`src/rtl/multicycle_addsub_if.sv`:
```
// Operand/result handshake bundle for multicycle_addsub.
// The master drives operands and out_ready; the slave (the adder) returns the result and flags.
interface multicycle_addsub_if #(
  parameter int WIDTH = 16
);
  logic             in_valid;
  logic             in_ready;
  logic [WIDTH-1:0] a;
  logic [WIDTH-1:0] b;
  logic             op;
  logic             abs_en;
  logic             out_valid;
  logic             out_ready;
  logic [WIDTH-1:0] result;
  logic             carry_out;
  logic             overflow;
  logic             negative;

  modport master (
    output in_valid, a, b, op, abs_en, out_ready,
    input  in_ready, out_valid, result, carry_out, overflow, negative
  );

  modport slave (
    input  in_valid, a, b, op, abs_en, out_ready,
    output in_ready, out_valid, result, carry_out, overflow, negative
  );
endinterface

```
`src/rtl/multicycle_addsub.sv`:
```
// Chunk-serial add/subtract: CHUNK bits per cycle, carry rippled through a register,
// with optional magnitude correction of a borrowing subtract.
//
// state | meaning
// IDLE  | waiting for operands, in_ready=1
// CALC  | one chunk per cycle, idx 0..N-1
// FIX   | two's-complement the raw difference into its magnitude
// DONE  | result/flags held until out_ready
module multicycle_addsub #(
  parameter int WIDTH = 16,
  parameter int CHUNK = 4
) (
  input  logic                clk,
  input  logic                rst,
  multicycle_addsub_if.slave  bus
);

  localparam int N     = WIDTH / CHUNK;
  localparam int IDX_W = (N > 1) ? $clog2(N) : 1;
  localparam logic [IDX_W-1:0] LAST_IDX = IDX_W'(N - 1);
  localparam logic [IDX_W-1:0] IDX_ONE  = IDX_W'(1);
  localparam logic [WIDTH-1:0] RES_ONE  = WIDTH'(1);

  typedef enum logic [1:0] {IDLE, CALC, FIX, DONE} state_t;

  state_t           state, state_nxt;
  logic [WIDTH-1:0] a_reg, beff_reg, result_reg;
  logic             op_reg, abs_reg, carry_reg;
  logic             carry_out_reg, overflow_reg, negative_reg;
  logic [IDX_W-1:0] idx;
  logic [CHUNK:0]   chunk_sum;
  logic             last;

  assign last      = (idx == LAST_IDX);
  assign chunk_sum = {1'b0, a_reg[idx*CHUNK +: CHUNK]}
                   + {1'b0, beff_reg[idx*CHUNK +: CHUNK]}
                   + {{CHUNK{1'b0}}, carry_reg};

  always_ff @(posedge clk or posedge rst) begin
    if (rst) state <= IDLE;
    else     state <= state_nxt;
  end

  always_comb begin
    state_nxt = state;
    case (state)
      IDLE: if (bus.in_valid) state_nxt = CALC;
      CALC: begin
        if (last) begin
          // only a borrowing subtract with abs_en needs the extra negate cycle
          if (op_reg & abs_reg & ~chunk_sum[CHUNK]) state_nxt = FIX;
          else                                      state_nxt = DONE;
        end
      end
      FIX:  state_nxt = DONE;
      DONE: if (bus.out_ready) state_nxt = IDLE;
      default: state_nxt = IDLE;
    endcase
  end

  always_ff @(posedge clk or posedge rst) begin
    if (rst) begin
      a_reg         <= '0;
      beff_reg      <= '0;
      result_reg    <= '0;
      op_reg        <= 1'b0;
      abs_reg       <= 1'b0;
      carry_reg     <= 1'b0;
      carry_out_reg <= 1'b0;
      overflow_reg  <= 1'b0;
      negative_reg  <= 1'b0;
      idx           <= '0;
    end else begin
      case (state)
        IDLE: begin
          if (bus.in_valid) begin
            a_reg     <= bus.a;
            beff_reg  <= bus.b ^ {WIDTH{bus.op}};
            op_reg    <= bus.op;
            abs_reg   <= bus.abs_en;
            carry_reg <= bus.op;
            idx       <= '0;
          end
        end
        CALC: begin
          result_reg[idx*CHUNK +: CHUNK] <= chunk_sum[CHUNK-1:0];
          carry_reg                      <= chunk_sum[CHUNK];
          if (last) begin
            carry_out_reg <= chunk_sum[CHUNK];
            overflow_reg  <= (a_reg[WIDTH-1] == beff_reg[WIDTH-1]) &
                             (chunk_sum[CHUNK-1] != a_reg[WIDTH-1]);
            negative_reg  <= op_reg & ~chunk_sum[CHUNK];
          end else begin
            idx <= idx + IDX_ONE;
          end
        end
        FIX: result_reg <= ~result_reg + RES_ONE;
        default: ;
      endcase
    end
  end

  assign bus.in_ready  = (state == IDLE);
  assign bus.out_valid = (state == DONE);
  assign bus.result    = result_reg;
  assign bus.carry_out = carry_out_reg;
  assign bus.overflow  = overflow_reg;
  assign bus.negative  = negative_reg;

endmodule

```
`src/flat_wrapper.sv`:
```
// flat-port wrapper written by rule: the top's interface ports become plain ports
module multicycle_addsub_flat 
#(
  parameter int WIDTH = 16,
  parameter int CHUNK = 4
)
  (clk, rst, bus_in_valid, bus_a, bus_b, bus_op, bus_abs_en, bus_out_ready, bus_in_ready, bus_out_valid, bus_result, bus_carry_out, bus_overflow, bus_negative);
  multicycle_addsub_if #(.WIDTH(WIDTH)) bus_i ();
  input  logic clk;
  input  logic rst;
  input wire logic [$bits(bus_i.in_valid)-1:0] bus_in_valid;
  input wire logic [$bits(bus_i.a)-1:0] bus_a;
  input wire logic [$bits(bus_i.b)-1:0] bus_b;
  input wire logic [$bits(bus_i.op)-1:0] bus_op;
  input wire logic [$bits(bus_i.abs_en)-1:0] bus_abs_en;
  input wire logic [$bits(bus_i.out_ready)-1:0] bus_out_ready;
  output wire logic [$bits(bus_i.in_ready)-1:0] bus_in_ready;
  output wire logic [$bits(bus_i.out_valid)-1:0] bus_out_valid;
  output wire logic [$bits(bus_i.result)-1:0] bus_result;
  output wire logic [$bits(bus_i.carry_out)-1:0] bus_carry_out;
  output wire logic [$bits(bus_i.overflow)-1:0] bus_overflow;
  output wire logic [$bits(bus_i.negative)-1:0] bus_negative;
  assign bus_i.in_valid = bus_in_valid;
  assign bus_i.a = bus_a;
  assign bus_i.b = bus_b;
  assign bus_i.op = bus_op;
  assign bus_i.abs_en = bus_abs_en;
  assign bus_i.out_ready = bus_out_ready;
  assign bus_in_ready = bus_i.in_ready;
  assign bus_out_valid = bus_i.out_valid;
  assign bus_result = bus_i.result;
  assign bus_carry_out = bus_i.carry_out;
  assign bus_overflow = bus_i.overflow;
  assign bus_negative = bus_i.negative;
  multicycle_addsub #(.WIDTH(WIDTH), .CHUNK(CHUNK)) u_core (.clk(clk), .rst(rst), .bus(bus_i));
endmodule
```
`config.mk`:
```
export PLATFORM = ihp-sg13g2
export DESIGN_NAME = multicycle_addsub_flat
export DESIGN_NICKNAME = d
export VERILOG_FILES = /design/src/rtl/multicycle_addsub_if.sv /design/src/rtl/multicycle_addsub.sv /design/src/flat_wrapper.sv
export SDC_FILE = /design/constraint.sdc
export NUM_CORES = 1
export LEC_CHECK = 0
export ABC_AREA = 1
export BUFFER_PORTS_ARGS = -buffer_cell sg13g2_buf_2
export CAP_MARGIN = 20
export CORE_ASPECT_RATIO = 0.75
export CORE_MARGIN = 20
export CORE_UTILIZATION = 40
export CTS_CLUSTER_SIZE = 7
export DETAILED_ROUTE_END_ITERATION = 12
export GPL_ROUTABILITY_DRIVEN = 0
export PLACE_DENSITY = 0.61
export SYNTH_ARGS = -nofsm -noshare
export SYNTH_HDL_FRONTEND = slang
export SYNTH_SLANG_ARGS = --single-unit
```
`constraint.sdc`:
```
create_clock -name clk -period 4.6 [get_ports clk]
set_clock_uncertainty 0.1 [all_clocks]
set_input_delay 0.46 -clock clk [delete_from_list [all_inputs] [get_ports clk]]
set_output_delay 0.46 -clock clk [all_outputs]
set_load 0.01 [all_outputs]
```
# Word-level counts from Yosys, hierarchy flattened
# Cells that the tools add are included.
# word_totals
register_bits	58
latchBits	0
mem_bits_rw	0
mem_bits_ro	0
inputBits	38
out_inout_bits	21
wordCells	57
mem_count	0
# op_classes
n_addsub	5
multipliers	0
n_div	0
order_cmp	0
eq_ne	10
shift	4
muxes	12
bitwise	7
n_reduce_logical	8
# ops
cell	count
$neg A4 Y34	1
$shift A4 B34 Y16 const A	1
$shiftx A4 B34 Y16	1
$pmux W16 S2	1
$shiftx A16 B5 Y4	2
$add A16 B1 Y16 const B	1
$bwmux W16	1
$not A16 Y16	1
$xor A16 B16 Y16	1
$mux W2	5
$pmux W2 S4	1
$eq A2 B2 Y1 const B	3
$ne A2 B2 Y1 const B	3
$reduce_and A2 Y1	3
$reduce_and A3 Y1	2
$add A4 B4 Y5	1
$add A5 B1 Y5	1
$and A1 B1 Y1	4
$pmux W2 S2	1
$reduce_bool A2 Y1	2
$add A2 B1 Y2 const B	1
$eq A2 B1 Y1 const B	1
$logic_not A2 Y1	1
$mux W1	2
other kinds (5)	5

# Longest topological paths before layout
# Gate-level depths: netlist (run 1).
# depth
ltp_word	8
depth_mapped	18
mapped_depth_nobuf	17

# Worst setup path before layout (run 1)
# Ideal clock, no wire load.
# synth_path
kind	reg-to-reg
startpoint	register u_core.result_reg[0] (netlist: u_core.bus.result[0])
endpoint	register u_core.result_reg[15] (netlist: u_core.bus.result[15])
setup_time_ns	0.120
arrival_time_ns	1.331
setup_slack_ns	3.049
path_stages_with_launch	14
synth_period_minus_slack_ns	1.551
cell_sequence	dfrbpq_1 > nor2_2 > nand2_2 > nor2_2 > nand2_2 > nor3_2 > nand4_1 > nor3_2 > nand4_1 > nand2_1 > nand2_1 > nor2_1 > nor2_1 > nor2b_1
# synth_via
elab_chain_cells	3
# synth_lines
item	line	source
start: declaration	multicycle_addsub.sv:27	logic [WIDTH-1:0] a_reg, beff_reg, result_reg;
start signal: indexed assignment	multicycle_addsub.sv:86	result_reg[idx*CHUNK +: CHUNK] <= chunk_sum[CHUNK-1:0];
start signal: assignment	multicycle_addsub.sv:97	FIX: result_reg <= ~result_reg + RES_ONE;
$not A16 Y16	multicycle_addsub.sv:97	
$add A16 B1 Y16	multicycle_addsub.sv:97	
$pmux W16 S2	multicycle_addsub.sv:74	case (state)
# Every way passes these cells.
# A chain may end at the register's enable or synchronous reset.

# Worst setup path after layout (run 1)
# layout_path
startpoint	register u_core.idx[1]
endpoint	register u_core.state[0]
# layout_via
elab_chain_cells	8
word_cells_on_any_way	12
cone_classes	add/sub (2); eq/ne (2); shift (2); mux (3); bitwise (2); reduce/logical (1)
# layout_lines
item	line	source
start: declaration	multicycle_addsub.sv:30	logic [IDX_W-1:0] idx;
start signal: assignment	multicycle_addsub.sv:94	idx <= idx + IDX_ONE;
$shiftx A16 B5 Y4, on equally long branches	multicycle_addsub.sv:35, multicycle_addsub.sv:36	
$add A4 B4 Y5	multicycle_addsub.sv:36	+ {1'b0, beff_reg[idx*CHUNK +: CHUNK]}
$add A5 B1 Y5	multicycle_addsub.sv:37	+ {{CHUNK{1'b0}}, carry_reg};
$not A1 Y1	multicycle_addsub.sv:51	if (op_reg & abs_reg & ~chunk_sum[CHUNK]) state_nxt = FIX;
$and A1 B1 Y1	multicycle_addsub.sv:51	
$mux W1	multicycle_addsub.sv:51	
$mux W2	multicycle_addsub.sv:49	if (last) begin
$pmux W2 S4	multicycle_addsub.sv:46	case (state)
end signal: assignment	multicycle_addsub.sv:41	else state <= state_nxt;
end: declaration	multicycle_addsub.sv:26	state_t state, state_nxt;
# Parallel ways exist; a longest one is shown, timed or not. The select of a mux whose other input is x is not followed.

==> results by stage, run 1 <==
Cells and area:
- After the last flow step, the layout net total stands at 509.
- The post-route netlist has 17.7% of its cells at a drive strength greater than 1.
- The area growth from synthesis to layout is 17.8%.
- The final antenna diode count is 0.
- The number of fill cells in the layout is 825.
- Once layout is done, the placed cells without fillers occupy 6800 um2.
- The count of cells in the finished layout, fillers not included, comes to 475.

Synth:
- Counting flops and latches in the post-synthesis netlist gives 58.
- The number of warning messages in the yosys log is 1.
- The part of the Yosys area used for sequential elements is 49.2%.
- For this run, the leading register cell type out of synthesis is sg13g2_dfrbpq_1.
- Synthesis instantiated 27 different standard cells from the library.
- The post-synthesis instance total is 380.
- Counting every net in the synthesized netlist gives 418.
- A synthesized cell averages 15.2 um2.
- The area of the mapped netlist is 5770 um2.

Worst setup path:
- The peak per-stage delay on the critical path is 0.21 ns.
- The critical path startpoint category is a flip-flop.
- The worst setup path is captured at a flip-flop.
- Data on the critical path is required at its endpoint by 4.72 ns.
- The top fanout value on the critical path is 6.
- The most numerous cell type found on the critical path is sg13g2_nand2_1.
- By startpoint and endpoint, the worst setup path is classified as flip-flop to flip-flop.
- The signal on the critical path passes through buf_1 > nor2_1 > buf_1 > nand2_1 > o21ai_1 > inv_1 > nand2_1 > nand2_1 > nand2_2 > o21ai_1 > nand2_1 > nand2_1 > nand2_1 > nand2_1 > nor2b_1 > nand3_1 > nand2_1 > nand2_1.
- The data arrival time of the critical path is 2.09 ns.
- The slowest stage of the critical path belongs to the cell sg13g2_dfrbpq_1.
- The number of buffers and inverters on the critical path is 3.
- The category of cells accounting for the largest share of critical-path delay is simple AND/OR/NAND/NOR gates.

Floorplanning:
- The die covers 25,700 um2.
- The number of placement rows is 26.
- 59 I/O pins were placed.
- The die is 144 um tall.
- Across the placement rows, the number of tap cells is 0.
- The area inside the core boundary is 13,600 um2.
- The starting density of the core is 42.5%.
- From left edge to right edge, the die measures 179 um.

Clock tree:
- The number of resized instances in the post-cts repair step is 0.
- The H-tree generated during clock tree synthesis spans 4 levels.
- The latest clock arrival within the worst-skew pair is 0.34 ns.
- For this design, the CTS-stage hold fixing added 0 buffers.
- Buffers added to address setup during post-CTS repair amount to 0.
- The longest clock path from root to sink contains 2 buffers.
- The register clock-pin slew on the reported worst setup and hold paths is 0.03 ns.
- Clock tree synthesis selected as its root buffer the cell sg13g2_buf_4.
- The clock net in this run drives a total of 58 sinks.
- The CTS tree is built.
- Clock tree synthesis inserted a total of 17 buffers.

Timing:
- The worst path needs 1.97 ns of the cycle, external delays included.
- The slew of the pin with the lowest slew margin is 0.327 ns.
- The number of max-fanout violations in the final report came to 1.
- Setup violations remaining at the end of the flow were counted as 0.
- The normalized max-slew margin is 86.9%.
- Static timing analysis puts the maximum clock frequency at 508 MHz.
- The count of pins over their slew limit is 0.
- The final critical-path share of the clock period is 42.8%.
- Setup repair after global routing left no endpoint under its margin.
- The total count of hold-check failures in the final report is 0.
- The sum of negative setup slack is 0 ns.

Power:
- The completed layout was analyzed and its total power is 2.40 mW.
- In this run the static leakage power is 455 nW.
- The largest voltage drop on the vdd net is 3860 uV.
- Power spread over the standard cell area amounts to 353 nW/um2.

Routing:
- The detail route stage leaves a number of antenna-violating nets equal to 0.
- The detailed router put a total of 5.13 mm of wire on Metal2.
- Using the TritonRoute via totals, the vias-per-cell ratio works out to 5.73.
- Detailed routing inserted a total of 2,720 vias.
- The detailed router finished its first iteration with 125 violations.
- The average detailed-routed wire length per instance is 24.2 um.
- The final routed wirelength across all metal layers is 11.5 mm.
- The first detailed-routing pass ran for 4 iterations.
- The Metal4 wire length is 157 um.
- The sum of Metal3 wire segment lengths after detailed routing is 6.22 mm.
- The number of remaining DRC errors is 0.

Run:
- The reported max-cap violation count is 0.

Status:
- The final reports fail on max-fanout violations.
- The run finished, with violations left.

GRT:
- The initial antenna violation count was 0.
- Entering global routing, the biggest net connects 17 pins.
- The first global-routing pass estimated 17.9 mm of wire.
- The overall global routing resource usage is 6.25%.
- The total overflow left after global routing is 0.
- The via count of the first global-routing pass was 2,924.

Place:
- Including well taps, the total number of placed cells is 452.
- The total of buffers placed on input and output ports is 58.
- The detailed placement HPWL is 9.29 mm.
- The post-placement cell area is 6370 um2.

Hold path:
- The tightest min-delay check is of the flip-flop to flip-flop type.
[logic make-up (layout without fill, tap and decap cells)]
| kind of cell | Yosys count | after routing | share of synthesized area [%] |
|---|---|---|---|
| AOI/OAI and AO/OA | 79 | 79 | 13.3 |
| xor gates and xnor gates | 21 | 21 | 5.28 |
| buffers and inverters | 54 | 149 | 6.04 |
| DFF | 58 | 58 | 49.2 |
| muxes | 18 | 18 | 5.69 |
| and+or+nand+nor | 150 | 150 | 20.5 |
[tightest hold or removal path, delay by kind of cell (launching register included)]
kind	cells	cell delay [ns]
flip-flops	1	0.18
AND/OR/NAND/NOR	1	0.04
AO/OA/AOI/OAI	1	0.04
[placed cells by master, fill, tap and decap left out, types with 17 or more instances in the layout]
master,instances
sg13g2_inv_1,46
sg13g2_o21ai_1,34
sg13g2_a22oi_1,18
sg13g2_nand2_1,75
sg13g2_nor2_1,38
sg13g2_mux2_1,17
sg13g2_a21oi_1,24
sg13g2_xnor2_1,18
sg13g2_buf_2,58
sg13g2_buf_1,27
sg13g2_dfrbpq_1,58
[cells in the mapped netlist (2+ instances only)]
master / instances / area share [%]
sg13g2_nand2_1: 75 / 9.4
sg13g2_dfrbpq_1: 58 / 49
sg13g2_inv_1: 40 / 3.8
sg13g2_nor2_1: 38 / 4.8
sg13g2_o21ai_1: 34 / 5.3
sg13g2_a21oi_1: 24 / 3.8
sg13g2_a22oi_1: 18 / 3.4
sg13g2_xnor2_1: 18 / 4.5
sg13g2_mux2_1: 17 / 5.3
sg13g2_nand3_1: 15 / 2.4
sg13g2_buf_1: 10 / 1.3
sg13g2_nor2b_1: 4 / 0.63
sg13g2_a221oi_1: 3 / 0.75
sg13g2_and2_1: 3 / 0.47
sg13g2_nand2_2: 3 / 0.57
sg13g2_nor3_1: 3 / 0.47
sg13g2_xor2_1: 3 / 0.75
sg13g2_nand2b_1: 2 / 0.31
sg13g2_nand4_1: 2 / 0.38
sg13g2_nor2_2: 2 / 0.38
sg13g2_nor3_2: 2 / 0.57
[path summary, 6_finish.rpt]
check	start	end	cells past startpoint	slack (ns)
worst max-delay path	u_core.idx[1]	u_core.state[0]	18	2.63
worst min-delay path	u_core.beff_reg[3]	u_core.beff_reg[3]	2	0.20
max in group asynchronous	rst	u_core.a_reg[8]	7	3.02
worst max register to register	u_core.idx[1]	u_core.state[0]	18	2.63
worst min register to register	u_core.beff_reg[3]	u_core.beff_reg[3]	2	0.20
min in group asynchronous	rst	u_core.bus.result[12]	2	0.30
[report_power, final]
| part | total, mW | switching (mW) | internal (mW) |
|---|---|---|---|
| registers | 1.12 | 0.109 | 1.01 |
| logic | 0.861 | 0.519 | 0.342 |
| clock network | 0.415 | 0.149 | 0.266 |
| total | 2.40 | 0.776 | 1.62 |
[routing by layer]
metal   up-vias  track usage [%]  part of all wire, %
Metal1     1488                -                    -
Metal2     1205             12.8                   45
Metal3       27             12.1                   54
Metal4        0                0                  1.4
Metal5        -                0                    0
[layout make-up]
type                            count  area, um2  share of cell area [%]
Multi-Input combinational cell    268       2580                    38.0
Sequential cell                    58       2840                    41.8
Clock buffer                       17        392                    5.76
Inverter                           41        229                    3.36
Clock inverter                      6       32.7                   0.480
Timing Repair Buffer               85        722                    10.6
[stage by stage]
stage	hold WS [ns]	util, %	setup WS [ns]
3_3_place_gp	0.180	46.9	2.66
2_1_floorplan	0.166	-	2.82
6_report	0.196	50.0	2.63
3_5_place_dp	0.188	46.9	2.64
5_1_grt	0.179	50.0	2.38
4_1_cts	0.187	50.0	2.62
Note: power is estimated with default switching activity, not from simulation.
==> run 2: changes to the inputs <==
--- a/config.mk
+++ b/config.mk
@@ -5,7 +5,7 @@
 export SDC_FILE = /design/constraint.sdc
 export NUM_CORES = 1
 export LEC_CHECK = 0
-export ABC_AREA = 1
+export ABC_AREA = 0
 export BUFFER_PORTS_ARGS = -buffer_cell sg13g2_buf_2
 export CAP_MARGIN = 20
 export CORE_ASPECT_RATIO = 0.75
@@ -14,7 +14,7 @@
 export CTS_CLUSTER_SIZE = 7
 export DETAILED_ROUTE_END_ITERATION = 12
 export GPL_ROUTABILITY_DRIVEN = 0
-export PLACE_DENSITY = 0.61
+export PLACE_DENSITY = 0.6
 export SYNTH_ARGS = -nofsm -noshare
 export SYNTH_HDL_FRONTEND = slang
 export SYNTH_SLANG_ARGS = --single-unit
==> constraint.sdc (replaced) <==
create_clock -name clk -period 2 [get_ports clk]
set_clock_uncertainty 0.1 [all_clocks]
set_input_delay 0.2 -clock clk [delete_from_list [all_inputs] [get_ports clk]]
set_output_delay 0.2 -clock clk [all_outputs]
set_load 0.01 [all_outputs]
==> run 2 against run 1 <==
Net effect: the flow still finishes with violations (max-fanout violations); global-route usage increased by 0.14 points; total power grew to 2.8 times the previous value; first-iteration DRC count did not move; sequential power grew 140%; sequential cell count unchanged; via count increased by 2.4%; largest cell class is now multi-input combinational cells.
==> results by stage, run 2 <==
Synth:
- The post-synthesis instance total is 337 (-11%).
- Yosys attributes the largest share of cell area to sg13g2_dfrbpq_1 (48%), sg13g2_mux2_1 (7.0%), sg13g2_o21ai_1 (7.0%).
- The area of the mapped netlist is 5980 um2 (+3.6%).
- The area share of the largest cell type after synthesis is 47.5% (-1.7 points).
- The post-synthesis net count is 375 (-10%).
- The biggest area contributor in the post-synthesis netlist is sg13g2_dfrbpq_1.
- The mean cell area of the mapped netlist is 17.7 um2 (+17%).
- For this run, the leading register cell type out of synthesis is sg13g2_dfrbpq_1.
- The number of warning messages in the yosys log is 1 (unchanged).
- Sorting the synthesized cells by how often they occur yields sg13g2_dfrbpq_1 (58), sg13g2_o21ai_1 (46), sg13g2_nand2_1 (28).
- The most common cell in the synthesized netlist is sg13g2_dfrbpq_1.
- The number of storage elements in the synthesis netlist is 58 (unchanged).
- The part of the Yosys area used for sequential elements is 47.5% (-1.7 points).
- The number of different library cells in the post-synthesis netlist was 30 (+11%).

Power:
- The fraction of power consumed by combinational cells is 35.4% (-0.5 points).
- The part of the power in the clock network is 24.8% (+7.5 points).
- The largest voltage drop on the vdd net is 10,500 uV (+170%).
- The internal cell power is 4.60 mW (+180%).
- The sequential group share of total power came to 39.9% (-6.9 points).
- The switching power was 2.09 mW (+170%).
- The ratio of total power to cell area is 879 nW/um2 (+150%).
- The static leakage was 477 nW (+4.9%).
- The switching part of the total power was 31.2% (-1.2 points).

GRT:
- The first-pass GRT wire length is 19.3 mm (+7.7%).
- The initial antenna violation count is 0 (unchanged).
- The final global-route overflow total is 0 (unchanged).
- The overall global routing resource usage came to 6.39% (+0.14 points).
- The largest net degree at the start of global routing came to 17 (unchanged).
- The via count of the first global-routing pass was 2,974 (+1.7%).

Hold path:
- The worst hold path depth came to 2 (unchanged).
- The type of the tightest min-delay check is primary input to flip-flop.

Timing:
- The setup violation total in the final timing report is 0 (unchanged).
- The final critical-path share of the clock period is 86.9% (+44 points).
- The number of max-fanout violations in the final report came to 1 (unchanged).
- The normalized max-slew margin was 87.2% (+0.27 points).
- The upper clock frequency limit is 575 MHz (+13%).
- The total count of hold-check failures in the final report is 0 (unchanged).
- Setup repair after global routing left no endpoint under its margin.
- The count of pins over their slew limit is 0 (unchanged).
- The clock period minus worst slack came to 1.74 ns (-0.231 ns).
- The slew of the pin with the lowest slew margin is 0.321 ns (-0.00666 ns).
- The worst hold slack is 0.0115 ns (-0.184 ns).
- The sum of negative setup slack is 0 ns (unchanged).

Worst setup path:
- The endpoint identified for the worst register-to-register timing path is u_core.bus.result[15].
- The cell occurring most often along the worst timing path is sg13g2_o21ai_1.
- The path depth of the worst reg2reg path was 7 (-11).
- The critical path ends at u_core.bus.result[15].
- The peak per-stage delay on the critical path is 0.28 ns (+0.07 ns).
- The origin of the worst setup path is u_core.idx[0].
- Walking the worst path, the cells encountered are buf_2 > mux4_1 > xor2_1 > nand2_1 > o21ai_1 > nor2_1 > o21ai_1.
- The data required time of the worst path was 2.06 ns (-2.66 ns).
- The data arrival time of the critical path was 1.80 ns (-0.29 ns).
- The setup path with the least slack is of type flip-flop to flip-flop.
- Among all stages on the critical path, the largest delay is contributed by sg13g2_dfrbpq_2.
- The beginning of the worst register-to-register path is u_core.idx[0].
- The top fanout value on the critical path is 8 (+2).
- The reg-to-reg setup timing slack was 0.26 ns (-2.37 ns).
- The kind of capture point of the worst setup path is a flip-flop.
- The critical path startpoint category is a flip-flop.

Clock tree:
- The CTS tree is built.
- The deepest level of the CTS H-tree is 4 (unchanged).
- The post-CTS repair timing setup buffer count is 0 (unchanged).
- The number of buffers on the longest clock path is 2 (unchanged).
- The register clock-pin slew on the reported worst setup and hold paths is 0.03 ns (about the same).
- The latest clock arrival within the worst-skew pair is 0.29 ns (-0.05 ns).
- The total clock buffers created by CTS is 17 (unchanged).
- The tree is rooted in a sg13g2_buf_8.
- The clock net sink count came to 58 (unchanged).

Cells and area:
- From synthesis to final layout, the design area changed by 27.2%.
- The fraction of final layout cells with drive strength greater than 1 is 18.2% (+0.50 points).
- The share of the core filled with cells is 53.0% (+2.9 points).
- Leaving out fill and tap cells, the most frequent cells in the layout are sg13g2_buf_2 (62), sg13g2_dfrbpq_1 (57), sg13g2_o21ai_1 (46).
- Leaving out fill and tap cells, the most frequent cell in the layout is sg13g2_buf_2.
- The summed area of non-filler cells in the final layout came to 7600 um2 (+12%).
- The final standard cell count with taps included and fillers excluded is 451 (-5.1%).
- The final antenna diode count was 0 (unchanged).
- The final-stage net count is 485 (-4.7%).

Routing:
- The average detailed-routed wire length per instance is 27.1 um (+12%).
- The number of antenna-violating nets in the routed design came to 0 (unchanged).
- The final routed wirelength across all metal layers is 12.2 mm (+6.4%).
- The violation count after the first detailed-routing iteration is 125 (unchanged).
- The number of vias per cell is 6.18 (+7.8%).
- The total vias in the final route was 2,785 (+2.4%).
- The total iterations of the first detailed-routing run was 4 (unchanged).
- The number of remaining DRC errors is 0 (unchanged).

Place:
- The detailed placement HPWL was 9.27 mm (-0.24%).
- The cell count after placement came to 411 (-9.1%).
- The total of buffers placed on input and output ports is 58 (unchanged).
- The post-placement cell area is 6540 um2 (+2.6%).

Floorplanning:
- The starting density of the core is 41.7% (-0.83 points).
- The number of top-level pins is 59 (unchanged).
- The number of well taps came to 0 (unchanged).
- The number of placement rows is 27 (+3.8%).
- The die span in x is 181 um (+1.4%).
- The area inside the core boundary is 14,400 um2 (+5.6%).
- The die boundary height is 146 um (+1.3%).
- The area of the die is 26,400 um2 (+2.7%).

Status:
- The run finished, with violations left.
- The checks that failed: max-fanout violations.

Run:
- The reported max-cap violation count is 0 (unchanged).
==> run 2: changes by cell type after synthesis, moves of 5 or more <==
cell | previous run | this run
sg13g2_mux4_1 | 0 | 8
sg13g2_nand2_1 | 75 | 28
sg13g2_nor3_1 | 3 | 15
sg13g2_a21oi_1 | 24 | 19
sg13g2_inv_1 | 40 | 12
sg13g2_o21ai_1 | 34 | 46
sg13g2_a21o_1 | 0 | 7
sg13g2_a22oi_1 | 18 | 8
sg13g2_buf_1 | 10 | 15
sg13g2_nand3_1 | 15 | 6
sg13g2_nor2_1 | 38 | 24
sg13g2_mux2_1 | 17 | 23
==> run 2: area by class of cell <==
class | instances | area, um2
multi-input combinational | 248 | 2850
clock inverter | 6 | 32.7
timing repair buffer | 110 | 1070
fill | 794 | 6750
inverter | 12 | 65.3
sequential | 58 | 2840
clock buffer | 17 | 749
==> run 2: worst min path at each step <==
stage                             startpoint                  to  slack, ns
after floorplan           u_core.beff_reg[4]  u_core.beff_reg[4]       0.16
after global placement    u_core.beff_reg[6]  u_core.beff_reg[6]       0.18
after global routing                bus_b[7]  u_core.beff_reg[7]     0.0005
final                               bus_a[3]     u_core.a_reg[3]       0.01
after detailed placement  u_core.beff_reg[6]  u_core.beff_reg[6]       0.18
after CTS                           bus_a[3]     u_core.a_reg[3]      0.003
==> run 2: per-stage QoR <==
| step | power [mW] | worst slack [ns] |
|---|---|---|
| 2_1_floorplan | 4.36 | 0.475 |
| 3_3_place_gp | 4.97 | 0.223 |
| 3_5_place_dp | 5.04 | 0.130 |
| 4_1_cts | 6.74 | 0.126 |
| 5_1_grt | 7.08 | 0.122 |
| 6_report | 6.68 | 0.262 |
==> run 2: layer usage <==
metal   part of all wire (%)  wire (um)  global-route usage (%)
Metal2                    50       6150                    14.9
Metal3                    48       5850                    11.0
Metal4                   1.9        237                   0.154
Metal5                     0          0                       0
==> run 2: critical path: cells and delay by family (launching register included) <==
family	cells	cell delay (ns)
xor gates and xnor gates	1	0.18
buffers and inverters	1	0.19
and+or+nand+nor	2	0.22
AOI/OAI and AO/OA	2	0.35
DFF	1	0.28
muxes	1	0.28
==> run 2: kinds of logic (layout without fill, tap and decap cells) <==
kind of cell | count (synthesis) | after routing | share of synthesized area, %
simple gates | 106 | 106 | 15.2
buf+inv | 31 | 145 | 4.83
flops | 58 | 58 | 47.5
mux | 31 | 31 | 12.1
compound gates | 87 | 87 | 14.5
xor+xnor | 24 | 24 | 5.83
==> run 2: power by group through the flow <==
stage	combinational (mW)	clock, mW	sequential [mW]
detailed placement	2.35	0	2.68
global placement	2.29	0	2.69
global route	2.63	1.72	2.73
finish	2.36	1.65	2.67
floorplan	1.78	0	2.58
CTS	2.39	1.68	2.67
==> run 2: timing repair <==
action	4_1_cts	5_1_grt
endpoints found under the hold margin	17	0
endpoints found under the setup margin	0	4
hold buffers	17	0
resized for setup	0	1
==> run 3: changes to the inputs <==
==> constraint.sdc (replaced) <==
create_clock -name clk -period 2 [get_ports clk]
set_clock_uncertainty 0.1 [all_clocks]
set_input_delay 0.4 -clock clk [delete_from_list [all_inputs] [get_ports clk]]
set_output_delay 0.4 -clock clk [all_outputs]
set_load 0.01 [all_outputs]
==> run 3 against run 2 <==
Net effect: cell area is 3.2% lower; first-iteration DRC count is 21% higher; global-route usage is 0.078 points lower; critical endpoint unchanged; clock power hardly changed; the run still ends with max-fanout violations unresolved.
==> results by stage, run 3 (synthesis gave the netlist of run 2 again) <==
Power:
- The internal cell power is 4.61 mW (+0.17%).
- The ratio of total power to cell area is 911 nW/um2 (+3.7%).
- The fraction of power consumed by combinational cells is 35.5% (about the same).
- The switching power was 2.10 mW (+0.60%).
- The part of the power in the clock network is 24.8% (about the same).
- The switching part of the total power came to 31.3% (+0.093 points).
- The static leakage is 488 nW (+2.2%).
- The sequential group share of total power is 39.7% (-0.2 points).
- The total power after layout is 6.70 mW (+0.30%).
- The largest voltage drop on the vdd net is 20,100 uV (+90%).

Clock tree:
- The post-CTS repair timing setup buffer count is 0 (unchanged).
- The number of resized instances in the post-cts repair step is 0 (unchanged).
- The total clock buffers created by CTS is 17 (unchanged).
- In this run the clock root is driven by a sg13g2_buf_8.
- The number of buffers on the longest clock path came to 2 (unchanged).
- The number of buffers inserted for hold repair after clock tree synthesis is 0 (-17).
- The latest clock arrival within the worst-skew pair was 0.29 ns (about the same).
- The deepest level of the CTS H-tree came to 4 (unchanged).
- The clock net sink count came to 58 (unchanged).
- The register clock-pin slew on the reported worst setup and hold paths is 0.03 ns (about the same).
- The CTS tree is built.

Cells and area:
- From synthesis to final layout, the design area changed by 23.1%.
- The final antenna diode count was 0 (unchanged).
- The top cell types in the final layout, fill and taps aside, are sg13g2_buf_2 (60), sg13g2_dfrbpq_1 (58), sg13g2_o21ai_1 (46).
- The library cell used most frequently in the layout, excluding fill and tap cells, is sg13g2_buf_2.
- The fraction of final layout cells with drive strength greater than 1 was 18.0% (-0.19 points).
- The final-stage net count is 473 (-2.5%).
- The number of fill cells in the layout is 817 (+2.9%).

Routing:
- The number of antenna-violating nets in the routed design came to 0 (unchanged).
- The total iterations of the first detailed-routing run is 4 (unchanged).
- The average detailed-routed wire length per instance is 27.3 um (+0.63%).
- The total vias in the final route is 2,731 (-1.9%).
- The violation count after the first detailed-routing iteration is 151 (+21%).
- The number of remaining DRC errors is 0 (unchanged).
- The number of vias per cell is 6.22 (+0.74%).
- The final routed wirelength across all metal layers is 12.0 mm (-2.1%).

Hold path:
- The worst hold path depth came to 2 (unchanged).
- The type of the tightest min-delay check is primary input to flip-flop.

Place:
- The worst-case setup slack after placement came to 0.128 ns (-0.00268 ns).
- The detailed placement HPWL came to 9.26 mm (about the same).
- The total of buffers placed on input and output ports was 58 (unchanged).

Floorplanning:
- The area inside the core boundary was 14,400 um2 (unchanged).
- The die boundary height is 146 um (unchanged).
- The number of placement rows came to 27 (unchanged).
- The number of top-level pins came to 59 (unchanged).
- The area of the die is 26,400 um2 (unchanged).
- The die span in x came to 181 um (unchanged).
- The number of well taps came to 0 (unchanged).
- The starting density of the core came to 41.7% (unchanged).

GRT:
- The overall global routing resource usage came to 6.31% (-0.078 points).
- The final global-route overflow total is 0 (unchanged).
- The first-pass GRT wire length is 18.7 mm (-3.1%).
- The initial antenna violation count is 0 (unchanged).
- The largest net degree at the start of global routing is 17 (unchanged).
- The via count of the first global-routing pass is 2,849 (-4.2%).

Worst setup path:
- The data required time of the worst path is 2.06 ns (about the same).
- The critical path class is flip-flop to flip-flop.
- The data arrival time of the critical path is 1.94 ns (+0.14 ns).
- The path depth of the worst reg2reg path is 7 (unchanged).
- The worst setup path is launched from a flip-flop.
- The top fanout value on the critical path came to 8 (unchanged).
- The kind of capture point of the worst setup path is a flip-flop.

Timing:
- The slew of the pin with the lowest slew margin is 0.310 ns (-0.0106 ns).
- The count of pins over their slew limit is 0 (unchanged).
- The number of max-fanout violations in the final report came to 1 (unchanged).
- The setup slack after layout is 0.121 ns (-0.142 ns).
- The normalized max-slew margin came to 87.6% (+0.42 points).
- The total count of hold-check failures in the final report came to 0 (unchanged).
- The final critical-path share of the clock period is 94.0% (+7.1 points).
- The sum of negative setup slack was 0 ns (unchanged).
- The setup violation total in the final timing report was 0 (unchanged).
- The clock period minus worst slack is 1.88 ns (+0.142 ns).
- The upper clock frequency limit is 532 MHz (-7.5%).
- Setup repair after global routing left no endpoint under its margin.

Run:
- The reported max-cap violation count came to 0 (unchanged).

Status:
- The final reports fail on max-fanout violations.
- The flow ran to the end, but the final reports show violations.
run 3: power by group through the flow:
stage	Clock [mW]	Combinational, mW	Sequential, mW
after floorplan	0	1.78	2.58
after global placement	0	2.29	2.68
after global routing	1.73	2.63	2.72
after CTS	1.68	2.35	2.67
final	1.66	2.38	2.66
after detailed placement	0	2.34	2.68
run 3: final timing paths:
check,startpoint,to,slack [ns]
worst max register to register,u_core.idx[0],u_core.bus.result[15],0.12
worst max-delay path,u_core.idx[0],u_core.bus.result[15],0.12
worst min register to register,u_core.beff_reg[4],u_core.beff_reg[4],0.19
worst min-delay path,bus_out_ready,u_core.state[1],0.15
max in group asynchronous,rst,u_core.beff_reg[4],0.97
min in group asynchronous,rst,u_core.bus.result[11],0.43
run 3: stage by stage:
stage                     cells  hold WS [ns]  instance area (um2)  utilization [%]
after global placement      414         0.176                 6560             45.7
after floorplan             337         0.162                 5980                -
after global routing        439         0.133                 7360             51.3
final                       439         0.153                 7360             51.3
after CTS                   437         0.133                 7340             51.1
after detailed placement    414         0.180                 6560             45.7
run 3: worst max-delay path, stage by stage, from the launching register on:
cell and delay (ns):
sg13g2_dfrbpq_1 0.37, sg13g2_buf_2 0.23, sg13g2_mux4_1 0.30, sg13g2_xor2_1 0.16, sg13g2_nand2_1 0.09, sg13g2_o21ai_1 0.26, sg13g2_nor2_1 0.14, sg13g2_o21ai_1 0.10
run 3: cell type report:
type	count	area, um2	share of cell area [%]
Multi-Input combinational cell	248	2850	38.7
Sequential cell	58	2840	38.6
Timing Repair Buffer	98	820	11.1
Clock buffer	17	749	10.2
Inverter	12	65.3	0.888
Clock inverter	6	32.7	0.444
run 3: routing by layer:
layer / share of wire [%] / vias up / GRT usage, % / routed length [um]
Metal4: 0.89 / 0 / 0 / 107
Metal1: - / 1454 / - / -
Metal2: 50 / 1254 / 14.3 / 6020
Metal5: 0 / - / 0 / 0
Metal3: 49 / 23 / 11.2 / 5860
